===== config.mk =====
export PLATFORM = ihp-sg13g2
export DESIGN_NAME = multicycle_controller_flat
export DESIGN_NICKNAME = d
export VERILOG_FILES = /design/src/rtl/multicycle_controller_pkg.sv /design/src/rtl/multicycle_controller_if.sv /design/src/rtl/multicycle_controller_decode.sv /design/src/rtl/multicycle_controller.sv /design/src/flat_wrapper.sv
export SDC_FILE = /design/constraint.sdc
export NUM_CORES = 1
export LEC_CHECK = 0
export BUFFER_PORTS_ARGS = -buffer_cell sg13g2_buf_2
export CAP_MARGIN = 20
export CORE_AREA = 22 22 85 88
export DETAILED_ROUTE_END_ITERATION = 12
export DIE_AREA = 0 0 107 110
export HOLD_SLACK_MARGIN = 0.02
export PLACE_DENSITY_LB_ADDON = 0.12
export REMOVE_ABC_BUFFERS = 1
export SYNTH_ARGS = -nofsm -noshare
export SYNTH_HDL_FRONTEND = slang
export SYNTH_SLANG_ARGS = --single-unit

===== constraint.sdc =====
create_clock -name clk -period 1.3 [get_ports clk]
set_input_delay 0.26 -clock clk [delete_from_list [all_inputs] [get_ports clk]]
set_output_delay 0.26 -clock clk [all_outputs]
set_load 0.02 [all_outputs]

===== src/rtl/multicycle_controller_pkg.sv =====
// Shared definitions for the multicycle CPU control sequencer: state
// encoding, opcodes, ALU function codes, condition codes and the control word.
// The PU*/PO* encodings are always declared here; whether they are reachable
// depends on CTRL_STACK_EN in the sequencer.
package cpu_ctrl_pkg;

   typedef enum logic [4:0] {
      S_RST  = 5'd0,
      S_F0   = 5'd1,
      S_F1   = 5'd2,
      S_F2   = 5'd3,
      S_DEC  = 5'd4,
      S_BR0  = 5'd5,
      S_ALU0 = 5'd6,
      S_LDT0 = 5'd7,
      S_LD0  = 5'd8,
      S_LD1  = 5'd9,
      S_LD2  = 5'd10,
      S_ST0  = 5'd11,
      S_ST1  = 5'd12,
      S_ST2  = 5'd13,
      S_PU0  = 5'd14,
      S_PU1  = 5'd15,
      S_PU2  = 5'd16,
      S_PU3  = 5'd17,
      S_PO0  = 5'd18,
      S_PO1  = 5'd19,
      S_PO2  = 5'd20,
      S_PO3  = 5'd21,
      S_HALT = 5'd22
   } state_t;

   // Condition codes carried in ir1 for the conditional jumps
   localparam logic [3:0] CC_ALWAYS = 4'b0000;
   localparam logic [3:0] CC_C      = 4'b0001;
   localparam logic [3:0] CC_NC     = 4'b0010;
   localparam logic [3:0] CC_Z      = 4'b0011;
   localparam logic [3:0] CC_NZ     = 4'b0100;
   localparam logic [3:0] CC_V      = 4'b0101;
   localparam logic [3:0] CC_NV     = 4'b0110;
   localparam logic [3:0] CC_S      = 4'b0111;
   localparam logic [3:0] CC_NS     = 4'b1000;

   // Opcodes above the last condition code
   localparam logic [3:0] OP_BR_LAST = CC_NS;
   localparam logic [3:0] OP_ALU     = 4'b1001;
   localparam logic [3:0] OP_LDT     = 4'b1010;
   localparam logic [3:0] OP_LOAD    = 4'b1011;
   localparam logic [3:0] OP_STORE   = 4'b1100;
   localparam logic [3:0] OP_PUSH    = 4'b1101;
   localparam logic [3:0] OP_POP     = 4'b1110;
   localparam logic [3:0] OP_HALT    = 4'b1111;

   // ALU function codes driven on fnotsel_cont
   localparam logic [2:0] FN_ADD   = 3'b000;
   localparam logic [2:0] FN_NEG   = 3'b001;
   localparam logic [2:0] FN_OR    = 3'b010;
   localparam logic [2:0] FN_NOT   = 3'b011;
   localparam logic [2:0] FN_INC   = 3'b100;
   localparam logic [2:0] FN_DEC   = 3'b101;
   localparam logic [2:0] FN_PASSX = 3'b110;
   localparam logic [2:0] FN_PASSY = 3'b111;

   typedef struct packed {
      logic       tmar;
      logic       ldmar;
      logic       tmdr;
      logic       ldmdr;
      logic       memwr;
      logic       memrd;
      logic       rd;
      logic       wr;
      logic       tsp;
      logic       ldsp;
      logic       tpc;
      logic       ldpc;
      logic       ldt;
      logic       tir;
      logic       ldir;
      logic       m1;
      logic       m2;
      logic [2:0] fn;
      logic       halted;
   } ctrl_t;

   function automatic logic is_branch(input logic [3:0] op);
      return op <= OP_BR_LAST;
   endfunction

endpackage


===== src/rtl/multicycle_controller_if.sv =====
// Datapath/memory side of the control sequencer. The controller uses the
// master modport; the datapath model uses the slave modport.
interface multicycle_controller_if;
   logic [3:0] ir1;
   logic [2:0] ir2;
   logic       dcond;
   logic       mem_ready;
   logic       tmar;
   logic       ldmar;
   logic       tmdr;
   logic       ldmdr;
   logic       memwr;
   logic       memrd;
   logic       rd;
   logic       wr;
   logic       tsp;
   logic       ldsp;
   logic       tpc;
   logic       ldpc;
   logic       ldt;
   logic       tir;
   logic       ldir;
   logic       m1;
   logic       m2;
   logic [2:0] fnotsel_cont;
   logic       halted;
   logic       illegal;
   logic [4:0] state_o;

   modport master (
      input  ir1, ir2, dcond, mem_ready,
      output tmar, ldmar, tmdr, ldmdr, memwr, memrd, rd, wr, tsp, ldsp,
             tpc, ldpc, ldt, tir, ldir, m1, m2, fnotsel_cont, halted,
             illegal, state_o
   );

   modport slave (
      output ir1, ir2, dcond, mem_ready,
      input  tmar, ldmar, tmdr, ldmdr, memwr, memrd, rd, wr, tsp, ldsp,
             tpc, ldpc, ldt, tir, ldir, m1, m2, fnotsel_cont, halted,
             illegal, state_o
   );
endinterface


===== src/rtl/multicycle_controller_decode.sv =====
// Moore output decode: maps the current state to the full datapath control
// word. The PU*/PO* decodes exist only when CTRL_STACK_EN is defined;
// otherwise tsp/ldsp are never set.
module ctrl_decode
   import cpu_ctrl_pkg::*;
(
   input  state_t state,
   input  logic   dcond,
   output ctrl_t  ctrl
);

   // One control word per state; anything not listed drives all strobes low
   always_comb begin
      ctrl = '0;
      case (state)
         S_F0:   begin ctrl.tpc  = 1'b1; ctrl.fn = FN_PASSX; ctrl.ldmar = 1'b1; end
         S_F1:   begin ctrl.tmar = 1'b1; ctrl.memrd = 1'b1;  ctrl.ldir  = 1'b1; end
         S_F2:   begin ctrl.tpc  = 1'b1; ctrl.fn = FN_INC;   ctrl.ldpc  = 1'b1; end
         S_BR0:  begin ctrl.tir  = 1'b1; ctrl.fn = FN_PASSX; ctrl.ldpc  = dcond; end
         S_ALU0: begin ctrl.rd   = 1'b1; ctrl.m1 = 1'b1;     ctrl.wr    = 1'b1; end
         S_LDT0: begin ctrl.rd   = 1'b1; ctrl.fn = FN_PASSX; ctrl.ldt   = 1'b1; end
         S_LD0:  begin ctrl.rd   = 1'b1; ctrl.fn = FN_PASSX; ctrl.ldmar = 1'b1; end
         S_LD1:  begin ctrl.tmar = 1'b1; ctrl.memrd = 1'b1;  ctrl.ldmdr = 1'b1; end
         S_LD2:  begin ctrl.tmdr = 1'b1; ctrl.fn = FN_PASSX; ctrl.wr    = 1'b1; end
         S_ST0:  begin ctrl.fn   = FN_PASSY; ctrl.ldmar = 1'b1; end
         S_ST1:  begin ctrl.rd   = 1'b1; ctrl.fn = FN_PASSX; ctrl.m2 = 1'b1; ctrl.ldmdr = 1'b1; end
         S_ST2:  begin ctrl.tmar = 1'b1; ctrl.memwr = 1'b1; end
`ifdef CTRL_STACK_EN
         S_PU0:  begin ctrl.tsp  = 1'b1; ctrl.fn = FN_DEC;   ctrl.ldsp  = 1'b1; end
         S_PU1:  begin ctrl.tsp  = 1'b1; ctrl.fn = FN_PASSX; ctrl.ldmar = 1'b1; end
         S_PU2:  begin ctrl.rd   = 1'b1; ctrl.fn = FN_PASSX; ctrl.m2 = 1'b1; ctrl.ldmdr = 1'b1; end
         S_PU3:  begin ctrl.tmar = 1'b1; ctrl.memwr = 1'b1; end
         S_PO0:  begin ctrl.tsp  = 1'b1; ctrl.fn = FN_PASSX; ctrl.ldmar = 1'b1; end
         S_PO1:  begin ctrl.tmar = 1'b1; ctrl.memrd = 1'b1;  ctrl.ldmdr = 1'b1; end
         S_PO2:  begin ctrl.tmdr = 1'b1; ctrl.fn = FN_PASSX; ctrl.wr    = 1'b1; end
         S_PO3:  begin ctrl.tsp  = 1'b1; ctrl.fn = FN_INC;   ctrl.ldsp  = 1'b1; end
`endif
         S_HALT: begin ctrl.halted = 1'b1; end
         default: ;
      endcase
   end

endmodule


===== src/rtl/multicycle_controller.sv =====
// Hardwired Moore control sequencer for the multicycle CPU datapath:
// fetch, decode and execute of the 16-bit instruction set.
// Optional feature macro: CTRL_STACK_EN (PUSH/POP support). Without it,
// PUSH/POP flag illegal in DEC and execute as a NOP.
module multicycle_controller
   import cpu_ctrl_pkg::*;
#(
   parameter int SP_EN_DEFAULT = 1
)
(
   input  logic                       clk,
   input  logic                       reset,
   multicycle_controller_if.master    bus
);

   if (SP_EN_DEFAULT != 0 && SP_EN_DEFAULT != 1) begin : g_bad_sp_en
      $error("SP_EN_DEFAULT must be 0 or 1");
   end

   state_t state_q;
   state_t state_d;
   ctrl_t  ctrl;

   // State register; reset parks the sequencer in RST
   always_ff @(posedge clk) begin
      if (reset) begin
         state_q <= S_RST;
      end else begin
         state_q <= state_d;
      end
   end

   // Next state: linear sequencing, memory waits on mem_ready, opcode dispatch in DEC
   always_comb begin
      state_d = state_q;
      case (state_q)
         S_RST:  state_d = S_F0;
         S_F0:   state_d = S_F1;
         S_F1:   if (bus.mem_ready) state_d = S_F2;
         S_F2:   state_d = S_DEC;
         S_DEC: begin
            if (is_branch(bus.ir1)) begin
               state_d = S_BR0;
            end else begin
               case (bus.ir1)
                  OP_ALU:   state_d = S_ALU0;
                  OP_LDT:   state_d = S_LDT0;
                  OP_LOAD:  state_d = S_LD0;
                  OP_STORE: state_d = S_ST0;
`ifdef CTRL_STACK_EN
                  OP_PUSH:  state_d = S_PU0;
                  OP_POP:   state_d = S_PO0;
`endif
                  OP_HALT:  state_d = S_HALT;
                  default:  state_d = S_F0;
               endcase
            end
         end
         S_BR0:  state_d = S_F0;
         S_ALU0: state_d = S_F0;
         S_LDT0: state_d = S_F0;
         S_LD0:  state_d = S_LD1;
         S_LD1:  if (bus.mem_ready) state_d = S_LD2;
         S_LD2:  state_d = S_F0;
         S_ST0:  state_d = S_ST1;
         S_ST1:  state_d = S_ST2;
         S_ST2:  if (bus.mem_ready) state_d = S_F0;
`ifdef CTRL_STACK_EN
         S_PU0:  state_d = S_PU1;
         S_PU1:  state_d = S_PU2;
         S_PU2:  state_d = S_PU3;
         S_PU3:  if (bus.mem_ready) state_d = S_F0;
         S_PO0:  state_d = S_PO1;
         S_PO1:  if (bus.mem_ready) state_d = S_PO2;
         S_PO2:  state_d = S_PO3;
         S_PO3:  state_d = S_F0;
`endif
         S_HALT: state_d = S_HALT;
         default: state_d = S_RST;
      endcase
   end

   ctrl_decode u_decode (
      .state (state_q),
      .dcond (bus.dcond),
      .ctrl  (ctrl)
   );

   // Load strobes and memwr are masked while reset is high so no register or
   // memory location is disturbed in the cycle reset arrives.
   assign bus.tmar         = ctrl.tmar;
   assign bus.ldmar        = ctrl.ldmar & ~reset;
   assign bus.tmdr         = ctrl.tmdr;
   assign bus.ldmdr        = ctrl.ldmdr & ~reset;
   assign bus.memwr        = ctrl.memwr & ~reset;
   assign bus.memrd        = ctrl.memrd;
   assign bus.rd           = ctrl.rd;
   assign bus.wr           = ctrl.wr;
   assign bus.tsp          = ctrl.tsp;
   assign bus.ldsp         = ctrl.ldsp & ~reset;
   assign bus.tpc          = ctrl.tpc;
   assign bus.ldpc         = ctrl.ldpc & ~reset;
   assign bus.ldt          = ctrl.ldt & ~reset;
   assign bus.tir          = ctrl.tir;
   assign bus.ldir         = ctrl.ldir & ~reset;
   assign bus.m1           = ctrl.m1;
   assign bus.m2           = ctrl.m2;
   assign bus.fnotsel_cont = ctrl.fn;
   assign bus.halted       = ctrl.halted;
   assign bus.state_o      = state_q;

`ifdef CTRL_STACK_EN
   assign bus.illegal = 1'b0;
`else
   assign bus.illegal = (state_q == S_DEC) && ((bus.ir1 == OP_PUSH) || (bus.ir1 == OP_POP));
`endif

endmodule


===== src/flat_wrapper.sv =====
// flat-port wrapper written by rule: the top's interface ports become plain ports
module multicycle_controller_flat import cpu_ctrl_pkg::*;
#(
   parameter int SP_EN_DEFAULT = 1
)
  (clk, reset, bus_ir1, bus_ir2, bus_dcond, bus_mem_ready, bus_tmar, bus_ldmar, bus_tmdr, bus_ldmdr, bus_memwr, bus_memrd, bus_rd, bus_wr, bus_tsp, bus_ldsp, bus_tpc, bus_ldpc, bus_ldt, bus_tir, bus_ldir, bus_m1, bus_m2, bus_fnotsel_cont, bus_halted, bus_illegal, bus_state_o);
  multicycle_controller_if bus_i ();
  input  logic clk;
  input  logic reset;
  input wire logic [$bits(bus_i.ir1)-1:0] bus_ir1;
  input wire logic [$bits(bus_i.ir2)-1:0] bus_ir2;
  input wire logic [$bits(bus_i.dcond)-1:0] bus_dcond;
  input wire logic [$bits(bus_i.mem_ready)-1:0] bus_mem_ready;
  output wire logic [$bits(bus_i.tmar)-1:0] bus_tmar;
  output wire logic [$bits(bus_i.ldmar)-1:0] bus_ldmar;
  output wire logic [$bits(bus_i.tmdr)-1:0] bus_tmdr;
  output wire logic [$bits(bus_i.ldmdr)-1:0] bus_ldmdr;
  output wire logic [$bits(bus_i.memwr)-1:0] bus_memwr;
  output wire logic [$bits(bus_i.memrd)-1:0] bus_memrd;
  output wire logic [$bits(bus_i.rd)-1:0] bus_rd;
  output wire logic [$bits(bus_i.wr)-1:0] bus_wr;
  output wire logic [$bits(bus_i.tsp)-1:0] bus_tsp;
  output wire logic [$bits(bus_i.ldsp)-1:0] bus_ldsp;
  output wire logic [$bits(bus_i.tpc)-1:0] bus_tpc;
  output wire logic [$bits(bus_i.ldpc)-1:0] bus_ldpc;
  output wire logic [$bits(bus_i.ldt)-1:0] bus_ldt;
  output wire logic [$bits(bus_i.tir)-1:0] bus_tir;
  output wire logic [$bits(bus_i.ldir)-1:0] bus_ldir;
  output wire logic [$bits(bus_i.m1)-1:0] bus_m1;
  output wire logic [$bits(bus_i.m2)-1:0] bus_m2;
  output wire logic [$bits(bus_i.fnotsel_cont)-1:0] bus_fnotsel_cont;
  output wire logic [$bits(bus_i.halted)-1:0] bus_halted;
  output wire logic [$bits(bus_i.illegal)-1:0] bus_illegal;
  output wire logic [$bits(bus_i.state_o)-1:0] bus_state_o;
  assign bus_i.ir1 = bus_ir1;
  assign bus_i.ir2 = bus_ir2;
  assign bus_i.dcond = bus_dcond;
  assign bus_i.mem_ready = bus_mem_ready;
  assign bus_tmar = bus_i.tmar;
  assign bus_ldmar = bus_i.ldmar;
  assign bus_tmdr = bus_i.tmdr;
  assign bus_ldmdr = bus_i.ldmdr;
  assign bus_memwr = bus_i.memwr;
  assign bus_memrd = bus_i.memrd;
  assign bus_rd = bus_i.rd;
  assign bus_wr = bus_i.wr;
  assign bus_tsp = bus_i.tsp;
  assign bus_ldsp = bus_i.ldsp;
  assign bus_tpc = bus_i.tpc;
  assign bus_ldpc = bus_i.ldpc;
  assign bus_ldt = bus_i.ldt;
  assign bus_tir = bus_i.tir;
  assign bus_ldir = bus_i.ldir;
  assign bus_m1 = bus_i.m1;
  assign bus_m2 = bus_i.m2;
  assign bus_fnotsel_cont = bus_i.fnotsel_cont;
  assign bus_halted = bus_i.halted;
  assign bus_illegal = bus_i.illegal;
  assign bus_state_o = bus_i.state_o;
  multicycle_controller #(.SP_EN_DEFAULT(SP_EN_DEFAULT)) u_core (.clk(clk), .reset(reset), .bus(bus_i));
endmodule

==> out/results.ini, run 1 <==
[run_status]
outcome = finished, final reports clean

[power]
ir_drop_v = 0.00356
p_switching_uw = 458
p_int_uw = 553
pwr-share-clk = 0.090
pwr-share-seq = 0.297
combPwrFrac = 0.613
p_sw_frac = 0.453
power_density_mw_per_mm2 = 605
p_leak_uw = 0.151

[floorplanning]
fp.dieH_um = 110
coreArea_mm2 = 0.00404
dieWidth_um = 107
dieArea_mm2 = 0.0118
rows = 17
io_pins = 38
taps = 0
start_util = 0.313

[clock_tree]
cts_sinks = 5
cts_tree = built
cts-buffers-inserted = 3
cts.clk_slew.worst_paths_ns = 0.04
h-tree-depth = 1
clk_latency_ns = 0.15
cts_max_path_buffers = 2
cts-root-buf = buf_2
hold_buffers = 0

[synthesis]
synth_seq_area_share = 0.193
yosysTopAreaCell = dfrbpq_1
ys_warn_count = 1
synth_top_area_share = 0.193
synth.area.top_cells = dfrbpq_1 19%, a21oi_1 8.6%, nor3_1 8.6%
synth_cell_types = 28
synth_common_cells = 12 x a21oi_1, 12 x nor3_1, 10 x nand2_1, 9 x nor2_1, 7 x o21ai_1
syn_inst = 114
syn_area_per_cell_um2 = 11.1
synth_top_flop_cell = dfrbpq_1
synthesis.area_mm2 = 0.00127
synth-seq-cells = 5

[sta]
drv_fanout = 0
rsz0062_at_grt = false
hold_viol_final = 0
fmax_mhz = 832
slew_headroom = 0.939
worst_pin_slew_ns = 0.154
finalMaxSlewViolations = 0
fin_crit_ns = 1.20
clock_skew_ns = 0.00742
period_share = 0.924
tns_ns = 0
setup_viol = 0

[cells_and_area]
num-nets-final = 174
finalInstanceArea_mm2 = 0.00167
area_delta_synth_final_pct = 32.1
drive_above_1_share = 0.290
largest_reg_flops = 5
postLayoutCoreUtil = 0.414
antenna_cells = 0
fillers = 283

[drt]
via_count = 900
drt_iter0_drc = 94
vias_per_cell = 5.56
wl_mm = 3.79
post_drt_wl_per_cell_um = 23.4
drc = 0
dr.pass1.iters = 4
drt.antenna.violating_nets = 0

[global_route]
use_metal2 = 0.122
grt_util_metal4 = 0
globalRoute.totalOverflow = 0
first_global_vias = 891
grt_use_metal3 = 0.0634
grt_max_degree = 9
antenna_found_initial = 0
grt_util_all_layers = 0.0447
grt_pass1_wl_mm = 5.77
busiest_layer = Metal2

[critical_path]
path_cells = buf_1, nor2_2, nand4_1, nor2b_1, buf_2
crit_slowest_cell = dfrbpq_1
start_kind = flip-flop
crit_required_ns = 1.04
crit_family = simple AND/OR/NAND/NOR gates
crit_buf_inv = 2
cp.arrival_ns = 0.94
critPathMaxFanout = 7
end_kind = output pin
cp_slowest_stage_delay_ns = 0.23
worst-setup-path-type = flip-flop to output pin

[placement]
io_buffer_count = 32
dpl.hpwl_mm = 3.10
dpl_cell_area_mm2 = 0.00160
gp_congestion = 0.498

[job]
drv_cap = 0

[worst_hold_path]
hold_path.class = primary input to flip-flop

[kinds of logic (layout without fill, tap and decap cells)]
family | after synthesis | in the layout | synth area share
and+or+nand+nor | 63 | 63 | 0.453
AOI/OAI and AO/OA | 24 | 24 | 0.188
buffers and inverters | 15 | 58 | 0.0974
xor gates and xnor gates | 5 | 5 | 0.0573
DFF | 5 | 5 | 0.193
other | 2 | 7 | 0.0115
[layout by cell type (no fill, tap or decap)]
cell type  count
xnor2_1        3
buf_2         39
inv_2          1
or2_1          3
a221oi_1       3
tiehi          5
dfrbpq_1       3
inv_1          6
a22oi_1        2
nand2_1       10
o21ai_1        7
nor2b_1        4
nor2_1         9
tielo          2
and3_1         1
or3_1          1
nor2b_2        1
xor2_1         2
nand4_1        2
nor4_1         5
and2_1         2
nor3_1        12
nor2_2         2
nand2b_2       2
dfrbpq_2       2
nand3b_1       2
nand2b_1       5
nand3_1        2
a21oi_1       12
buf_1         12
[stage by stage]
step | cells | worst slack, ns | total power (uW) | hold slack (ns)
2_1_floorplan | 110 | 0.102 | 670 | 0.316
3_3_place_gp | 155 | 0.179 | 903 | 0.413
3_5_place_dp | 155 | 0.181 | 901 | 0.417
4_1_cts | 159 | 0.0155 | 995 | 0.278
5_1_grt | 162 | 0.00861 | 1090 | 0.281
6_report | 162 | 0.0986 | 1010 | 0.280
[path summary, 6_finish.rpt]
| kind | from | end | slack, ns | cells past startpoint |
|---|---|---|---|---|
| setup / recovery | u_core.bus.state_o[1] | bus_illegal | 0.1 | 5 |
| hold / removal | reset | u_core.bus.state_o[2] | 0.28 | 2 |
| setup reg to reg | u_core.bus.state_o[1] | u_core.bus.state_o[2] | 0.23 | 6 |
| hold reg to reg | u_core.bus.state_o[4] | u_core.bus.state_o[1] | 0.44 | 3 |
[metal layers]
layer	routed length, um	up-vias	part of all wire
Metal3	1540	15	0.41
Metal2	2170	401	0.57
Metal1	-	484	-
Metal4	82	0	0.022
Metal5	0	-	0
[power by group through the flow]
stage | combinational (uW) | sequential (uW) | clock [uW]
2_1_floorplan | 321 | 349 | 0
3_3_place_gp | 600 | 303 | 0
3_5_place_dp | 602 | 299 | 0
4_1_cts | 604 | 298 | 92.9
5_1_grt | 684 | 306 | 102
6_report | 620 | 301 | 91.1
[layout make-up]
type	count	area, um^2	area share
Sequential cell	5	249	0.149
Clock inverter	1	5.44	0.00325
Multi-Input combinational cell	92	893	0.534
Tie cell	7	50.8	0.0304
Timing Repair Buffer	48	414	0.247
Inverter	6	34.5	0.0206
Clock buffer	3	27.2	0.0163
[what timing repair did]
item | CTS | global route
gates resized for setup | 0 | 7
setup endpoints to repair | 0 | 8
setup buffers | 0 | 3
[worst register-to-register path: stages (launching register included)]
cell and delay, ns:
dfrbpq_1 0.25, buf_2 0.16, nand2_1 0.10, nor2_1 0.09
nor4_1 0.05, or3_1 0.16, a221oi_1 0.13
Power figures use the tool's default switching activity.
==> run 2, diff against run 1 <==
CAP_MARGIN = 10   (was 20)
MAX_ROUTING_LAYER = Metal4   (was default)
==> run 2 against run 1 <==
  * Non-clock buffer count decreased by 1
  * Die area is the same
  * Final cell count shrank 0.62%
  * Fmax shrank 0.57%
  * Global-route usage rose by 1.7 points
  * Register-to-register slack about the same
  * Sequential cell count is the same
  * Worst hold slack got worse by 0.0031 ns
  * Sequential share of layout area barely moved
  * Clock skew rose by 0.0018 ns
  * Wire length is 0.11% lower
  * Via count rose by 0.89%
==> out/results.ini, run 2 (same netlist as run 1, synthesis figures left out) <==
[sta]
tns_ns = 0  ; unchanged
worst_pin_slew_ns = 0.154  ; +0.000397 ns
finalMaxSlewViolations = 0  ; unchanged
rsz0062_at_grt = false
clock_skew_ns = 0.00926  ; +0.00185 ns
fin_crit_ns = 1.21  ; +0.00694 ns
drv_fanout = 0  ; unchanged
setup_viol = 0  ; unchanged
hold_viol_final = 0  ; unchanged
slew_headroom = 0.938  ; about the same
fin_hold_ws_ns = 0.277  ; -0.00312 ns
period_share = 0.929  ; +0.00534
fmax_mhz = 828  ; -0.57%

[critical_path]
worst-setup-path-type = flip-flop to output pin
start_kind = flip-flop
critPathMaxFanout = 7  ; unchanged
crit_family = simple AND/OR/NAND/NOR gates
cp_slowest_stage_delay_ns = 0.25  ; +0.02 ns
path_cells = nand2b_2, buf_1, nor3_1, buf_2
r2r_slack_ns = 0.23  ; about the same
cp.arrival_ns = 0.95  ; about the same
crit_required_ns = 1.04  ; about the same
end_kind = output pin
crit_slowest_cell = dfrbpq_1
crit_buf_inv = 2  ; unchanged

[drt]
via_count = 908  ; +0.89%
vias_per_cell = 5.64  ; +1.5%
dr.pass1.iters = 4  ; unchanged
drc = 0  ; unchanged
drt.antenna.violating_nets = 0  ; unchanged
wl_mm = 3.79  ; -0.11%
post_drt_wl_per_cell_um = 23.5  ; +0.52%
drt_iter0_drc = 89  ; -5.3%

[power]
pwr-share-clk = 0.091  ; about the same
combPwrFrac = 0.612  ; about the same
p_leak_uw = 0.152  ; +0.46%
p_sw_frac = 0.455  ; +0.00200
p_int_uw = 551  ; -0.41%
power_density_mw_per_mm2 = 607  ; +0.40%
p_switching_uw = 460  ; +0.40%
pwr-share-seq = 0.298  ; about the same
ir_drop_v = 0.00361  ; +1.2%

[clock_tree]
cts_max_path_buffers = 2  ; unchanged
cts-buffers-inserted = 3  ; unchanged
h-tree-depth = 1  ; unchanged
clk_latency_ns = 0.15  ; about the same
cts_tree = built
cts_sinks = 5  ; unchanged
hold_buffers = 0  ; unchanged
cts-root-buf = buf_2
cts.clk_slew.worst_paths_ns = 0.05  ; about the same

[floorplanning]
rows = 17  ; unchanged
fp.dieH_um = 110  ; unchanged
start_util = 0.313  ; unchanged
dieWidth_um = 107  ; unchanged
dieArea_mm2 = 0.0118  ; unchanged
taps = 0  ; unchanged
coreArea_mm2 = 0.00404  ; unchanged
io_pins = 38  ; unchanged

[cells_and_area]
fillers = 284  ; +0.35%
antenna_cells = 0  ; unchanged
postLayoutCoreUtil = 0.412  ; -0.00180
final_cell_mix = 40 x buf_2, 12 x nor3_1, 12 x a21oi_1, 10 x nand2_1, 10 x buf_1
layoutNonFillerInstCount = 161  ; -0.62%
num-nets-final = 173  ; -0.57%
drive_above_1_share = 0.292  ; +0.00180
final_common_cell = buf_2
area_delta_synth_final_pct = 31.5
largest_reg_flops = 5  ; unchanged

[global_route]
grt_util_all_layers = 0.0618  ; +0.0171
globalRoute.totalOverflow = 0  ; unchanged
antenna_found_initial = 0  ; unchanged
first_global_vias = 898  ; +0.79%
grt_max_degree = 9  ; unchanged
grt_pass1_wl_mm = 5.77  ; +0.12%

[job]
drv_cap = 0  ; unchanged

[placement]
dpl.hpwl_mm = 3.10  ; unchanged
placed_cells_incl_taps = 155  ; unchanged
io_buffer_count = 32  ; unchanged
gp_congestion = 0.618  ; +24%

[run_status]
outcome = finished, final reports clean

[worst_hold_path]
hold_path.class = primary input to flip-flop

==> run 2: stage by stage <==
| stage | worst slack (ns) | instance area [um^2] | total power, uW |
|---|---|---|---|
| 2_1_floorplan | 0.102 | 1210 | 670 |
| 3_3_place_gp | 0.179 | 1600 | 903 |
| 3_5_place_dp | 0.181 | 1600 | 901 |
| 4_1_cts | 0.0155 | 1630 | 995 |
| 5_1_grt | 0.00748 | 1670 | 1090 |
| 6_report | 0.0917 | 1670 | 1010 |
==> run 2: cell type report <==
class / instances / area (um^2) / share of cell area
Clock buffer: 3 / 27.2 / 0.0163
Clock inverter: 1 / 5.44 / 0.00327
Inverter: 6 / 34.5 / 0.0207
Multi-Input combinational cell: 92 / 893 / 0.536
Sequential cell: 5 / 247 / 0.148
Tie cell: 7 / 50.8 / 0.0305
Timing Repair Buffer: 47 / 408 / 0.245
==> run 2: worst paths after layout <==
check | cells past startpoint | from | end
max | 4 | u_core.bus.state_o[3] | bus_ldt
min | 2 | reset | u_core.bus.state_o[4]
max reg2reg | 6 | u_core.bus.state_o[1] | u_core.bus.state_o[2]
min reg2reg | 3 | u_core.bus.state_o[4] | u_core.bus.state_o[1]
==> run 2: power groups by stage <==
stage | clock [uW] | sequential, uW | combinational (uW)
2_1_floorplan | 0 | 349 | 321
6_report | 91.9 | 301 | 619
3_5_place_dp | 0 | 299 | 602
3_3_place_gp | 0 | 303 | 600
4_1_cts | 92.9 | 298 | 604
5_1_grt | 102 | 306 | 680
==> run 2: metal layers <==
metal,GRT usage,up-vias,routed length [um],share of wire
Metal1,-,484,-,-
Metal2,0.122,408,2190,0.58
Metal3,0.0631,16,1530,0.40
Metal4,0,0,61,0.016
Metal5,-,-,0,0
==> run 2: repair_timing <==
item,CTS,global route
endpoints found under the setup margin,0,8
setup buffers,0,2
resized for setup,0,7
==> run 3, diff against run 2 <==
CELL_PAD_IN_SITES_DETAIL_PLACEMENT = 1   (was default)
CELL_PAD_IN_SITES_GLOBAL_PLACEMENT = 1   (was default)
==> run 3 against run 2 <==
  * Fmax decreased by 3.1%
  * Design area increased by 4.0%
  * Worst hold slack improved by 0.016 ns
  * Via count increased by 5.7%
  * Worst setup slack got worse by 0.039 ns
  * Wire length increased by 13%
  * Sequential share of layout area decreased by 0.36 points
  * Final cell count increased by 2.5%
  * Sequential cell count unchanged
  * Power increased by 7.7%
  * Critical path type unchanged
==> out/results.ini, run 3 (same netlist as run 1, synthesis figures left out) <==
[run_status]
outcome = finished, final reports clean

[power]
power_density_mw_per_mm2 = 629  ; +3.6%
pwr-share-clk = 0.081  ; -0.010
p_sw_frac = 0.456  ; +0.00131
p_leak_uw = 0.133  ; -12%
combPwrFrac = 0.629  ; +0.017
pwr-share-seq = 0.291  ; -0.007
ir_drop_v = 0.00345  ; -4.4%
p_int_uw = 592  ; +7.5%
p_switching_uw = 497  ; +8.0%

[drt]
vias_per_cell = 5.82  ; +3.2%
dr.pass1.iters = 4  ; unchanged
drt.antenna.violating_nets = 0  ; unchanged
post_drt_wl_per_cell_um = 26.0  ; +11%
drc = 0  ; unchanged
via_count = 960  ; +5.7%
drt_iter0_drc = 61  ; -31%
wl_mm = 4.29  ; +13%

[clock_tree]
hold_buffers = 0  ; unchanged
cts.clk_slew.worst_paths_ns = 0.04  ; about the same
cts-root-buf = buf_2
h-tree-depth = 1  ; unchanged
clk_latency_ns = 0.14  ; about the same
cts_sinks = 5  ; unchanged
cts_tree = built
cts-buffers-inserted = 3  ; unchanged
cts_max_path_buffers = 2  ; unchanged

[floorplanning]
taps = 0  ; unchanged
dieArea_mm2 = 0.0118  ; unchanged
io_pins = 38  ; unchanged
fp.dieH_um = 110  ; unchanged
start_util = 0.313  ; unchanged
coreArea_mm2 = 0.00404  ; unchanged
rows = 17  ; unchanged
dieWidth_um = 107  ; unchanged

[worst_hold_path]
worstHoldPathCells = 2  ; unchanged
hold_path.class = primary input to flip-flop

[critical_path]
critPathMaxFanout = 8  ; +1
worst-setup-path-type = flip-flop to output pin
cp.arrival_ns = 0.99  ; +0.04 ns
path_cells = buf_2, buf_1, a21oi_1, nor4_1, buf_2
rr_worst_depth = 6  ; unchanged
cp_slowest_stage_delay_ns = 0.24  ; about the same
end_kind = output pin
crit_slowest_cell = dfrbpq_2
start_kind = flip-flop
crit_required_ns = 1.04  ; about the same
crit_top_cell = buf_2

[cells_and_area]
drive_above_1_share = 0.327  ; +0.0353
final_common_cell = buf_2
num-nets-final = 177  ; +2.3%
area_delta_synth_final_pct = 36.8
antenna_cells = 0  ; unchanged
largest_reg_flops = 5  ; unchanged
layoutNonFillerInstCount = 165  ; +2.5%
final_cell_mix = 41 x buf_2, 12 x nor3_1, 12 x a21oi_1, 11 x buf_1, 10 x nand2_1
fillers = 334  ; +18%

[sta]
slew_headroom = 0.928  ; -0.0100
hold_viol_final = 0  ; unchanged
drv_fanout = 0  ; unchanged
period_share = 0.959  ; +0.0298
tns_ns = 0  ; unchanged
finalMaxSlewViolations = 0  ; unchanged
fmax_mhz = 802  ; -3.1%
worst_pin_slew_ns = 0.179  ; +0.0251 ns
fin_crit_ns = 1.25  ; +0.0388 ns
clock_skew_ns = 0.00306  ; -0.00620 ns
setup_viol = 0  ; unchanged

[global_route]
first_global_vias = 985  ; +9.7%
grt_max_degree = 9  ; unchanged
globalRoute.totalOverflow = 0  ; unchanged
antenna_found_initial = 0  ; unchanged
grt_pass1_wl_mm = 6.61  ; +14%
grt_util_all_layers = 0.0707  ; +0.00884

[placement]
gp_congestion = 0.613  ; -0.66%
placed_cells_incl_taps = 154  ; -0.65%
dpl.hpwl_mm = 3.44  ; +11%
io_buffer_count = 32  ; unchanged

[job]
drv_cap = 0  ; unchanged

run 3: area by class of cell:
class | count | area, um^2 | area share
clock buffers | 3 | 27.2 | 0.0157
clock inverters | 1 | 5.44 | 0.00314
inverters | 6 | 34.5 | 0.0199
multi-input cells | 92 | 902 | 0.520
flip-flops and latches | 5 | 250 | 0.145
tie cells | 7 | 50.8 | 0.0293
repair buffers | 51 | 463 | 0.267
run 3: stage by stage:
step	area (um^2)	total power, uW	setup slack, ns	hold WS [ns]	util
after global routing	1730	1170	-0.0218	0.295	0.429
after floorplan	1210	670	0.102	0.316	-
after global placement	1610	921	0.163	0.443	0.399
final	1730	1090	0.0529	0.293	0.429
after CTS	1650	1040	0.00762	0.291	0.409
after detailed placement	1610	940	0.0897	0.446	0.399
run 3: worst paths after layout:
check	from	to	slack, ns
min reg2reg	u_core.bus.state_o[2]	u_core.bus.state_o[0]	0.46
max reg2reg	u_core.bus.state_o[1]	u_core.bus.state_o[4]	0.13
max	u_core.bus.state_o[0]	bus_ldmar	0.05
min	reset	u_core.bus.state_o[2]	0.29
run 3: worst max-delay path: cells and delay by family, from the launching register on:
family / cells / cell delay, ns
AOI/OAI and AO/OA: 1 / 0.08
and+or+nand+nor: 1 / 0.15
buffers and inverters: 3 / 0.37
DFF: 1 / 0.24
run 3: power groups by stage:
| stage | sequential, uW | clock (uW) | combinational (uW) |
|---|---|---|---|
| 5_1_grt | 323 | 98.4 | 751 |
| 4_1_cts | 313 | 90.0 | 634 |
| 3_3_place_gp | 310 | 0 | 612 |
| 3_5_place_dp | 311 | 0 | 629 |
| 6_report | 317 | 87.8 | 685 |
| 2_1_floorplan | 349 | 0 | 321 |
run 3: metal layers:
layer	track usage	vias up	routed length [um]
Metal1	-	492	-
Metal5	-	-	0
Metal3	0.0701	18	1700
Metal4	0	0	91
Metal2	0.142	450	2500
run 3: repair_timing:
item | 4_1_cts | 5_1_grt
setup buffers | 0 | 7
resized for setup | 3 | 10
pin swaps | 1 | 2
endpoints found under the setup margin | 5 | 5
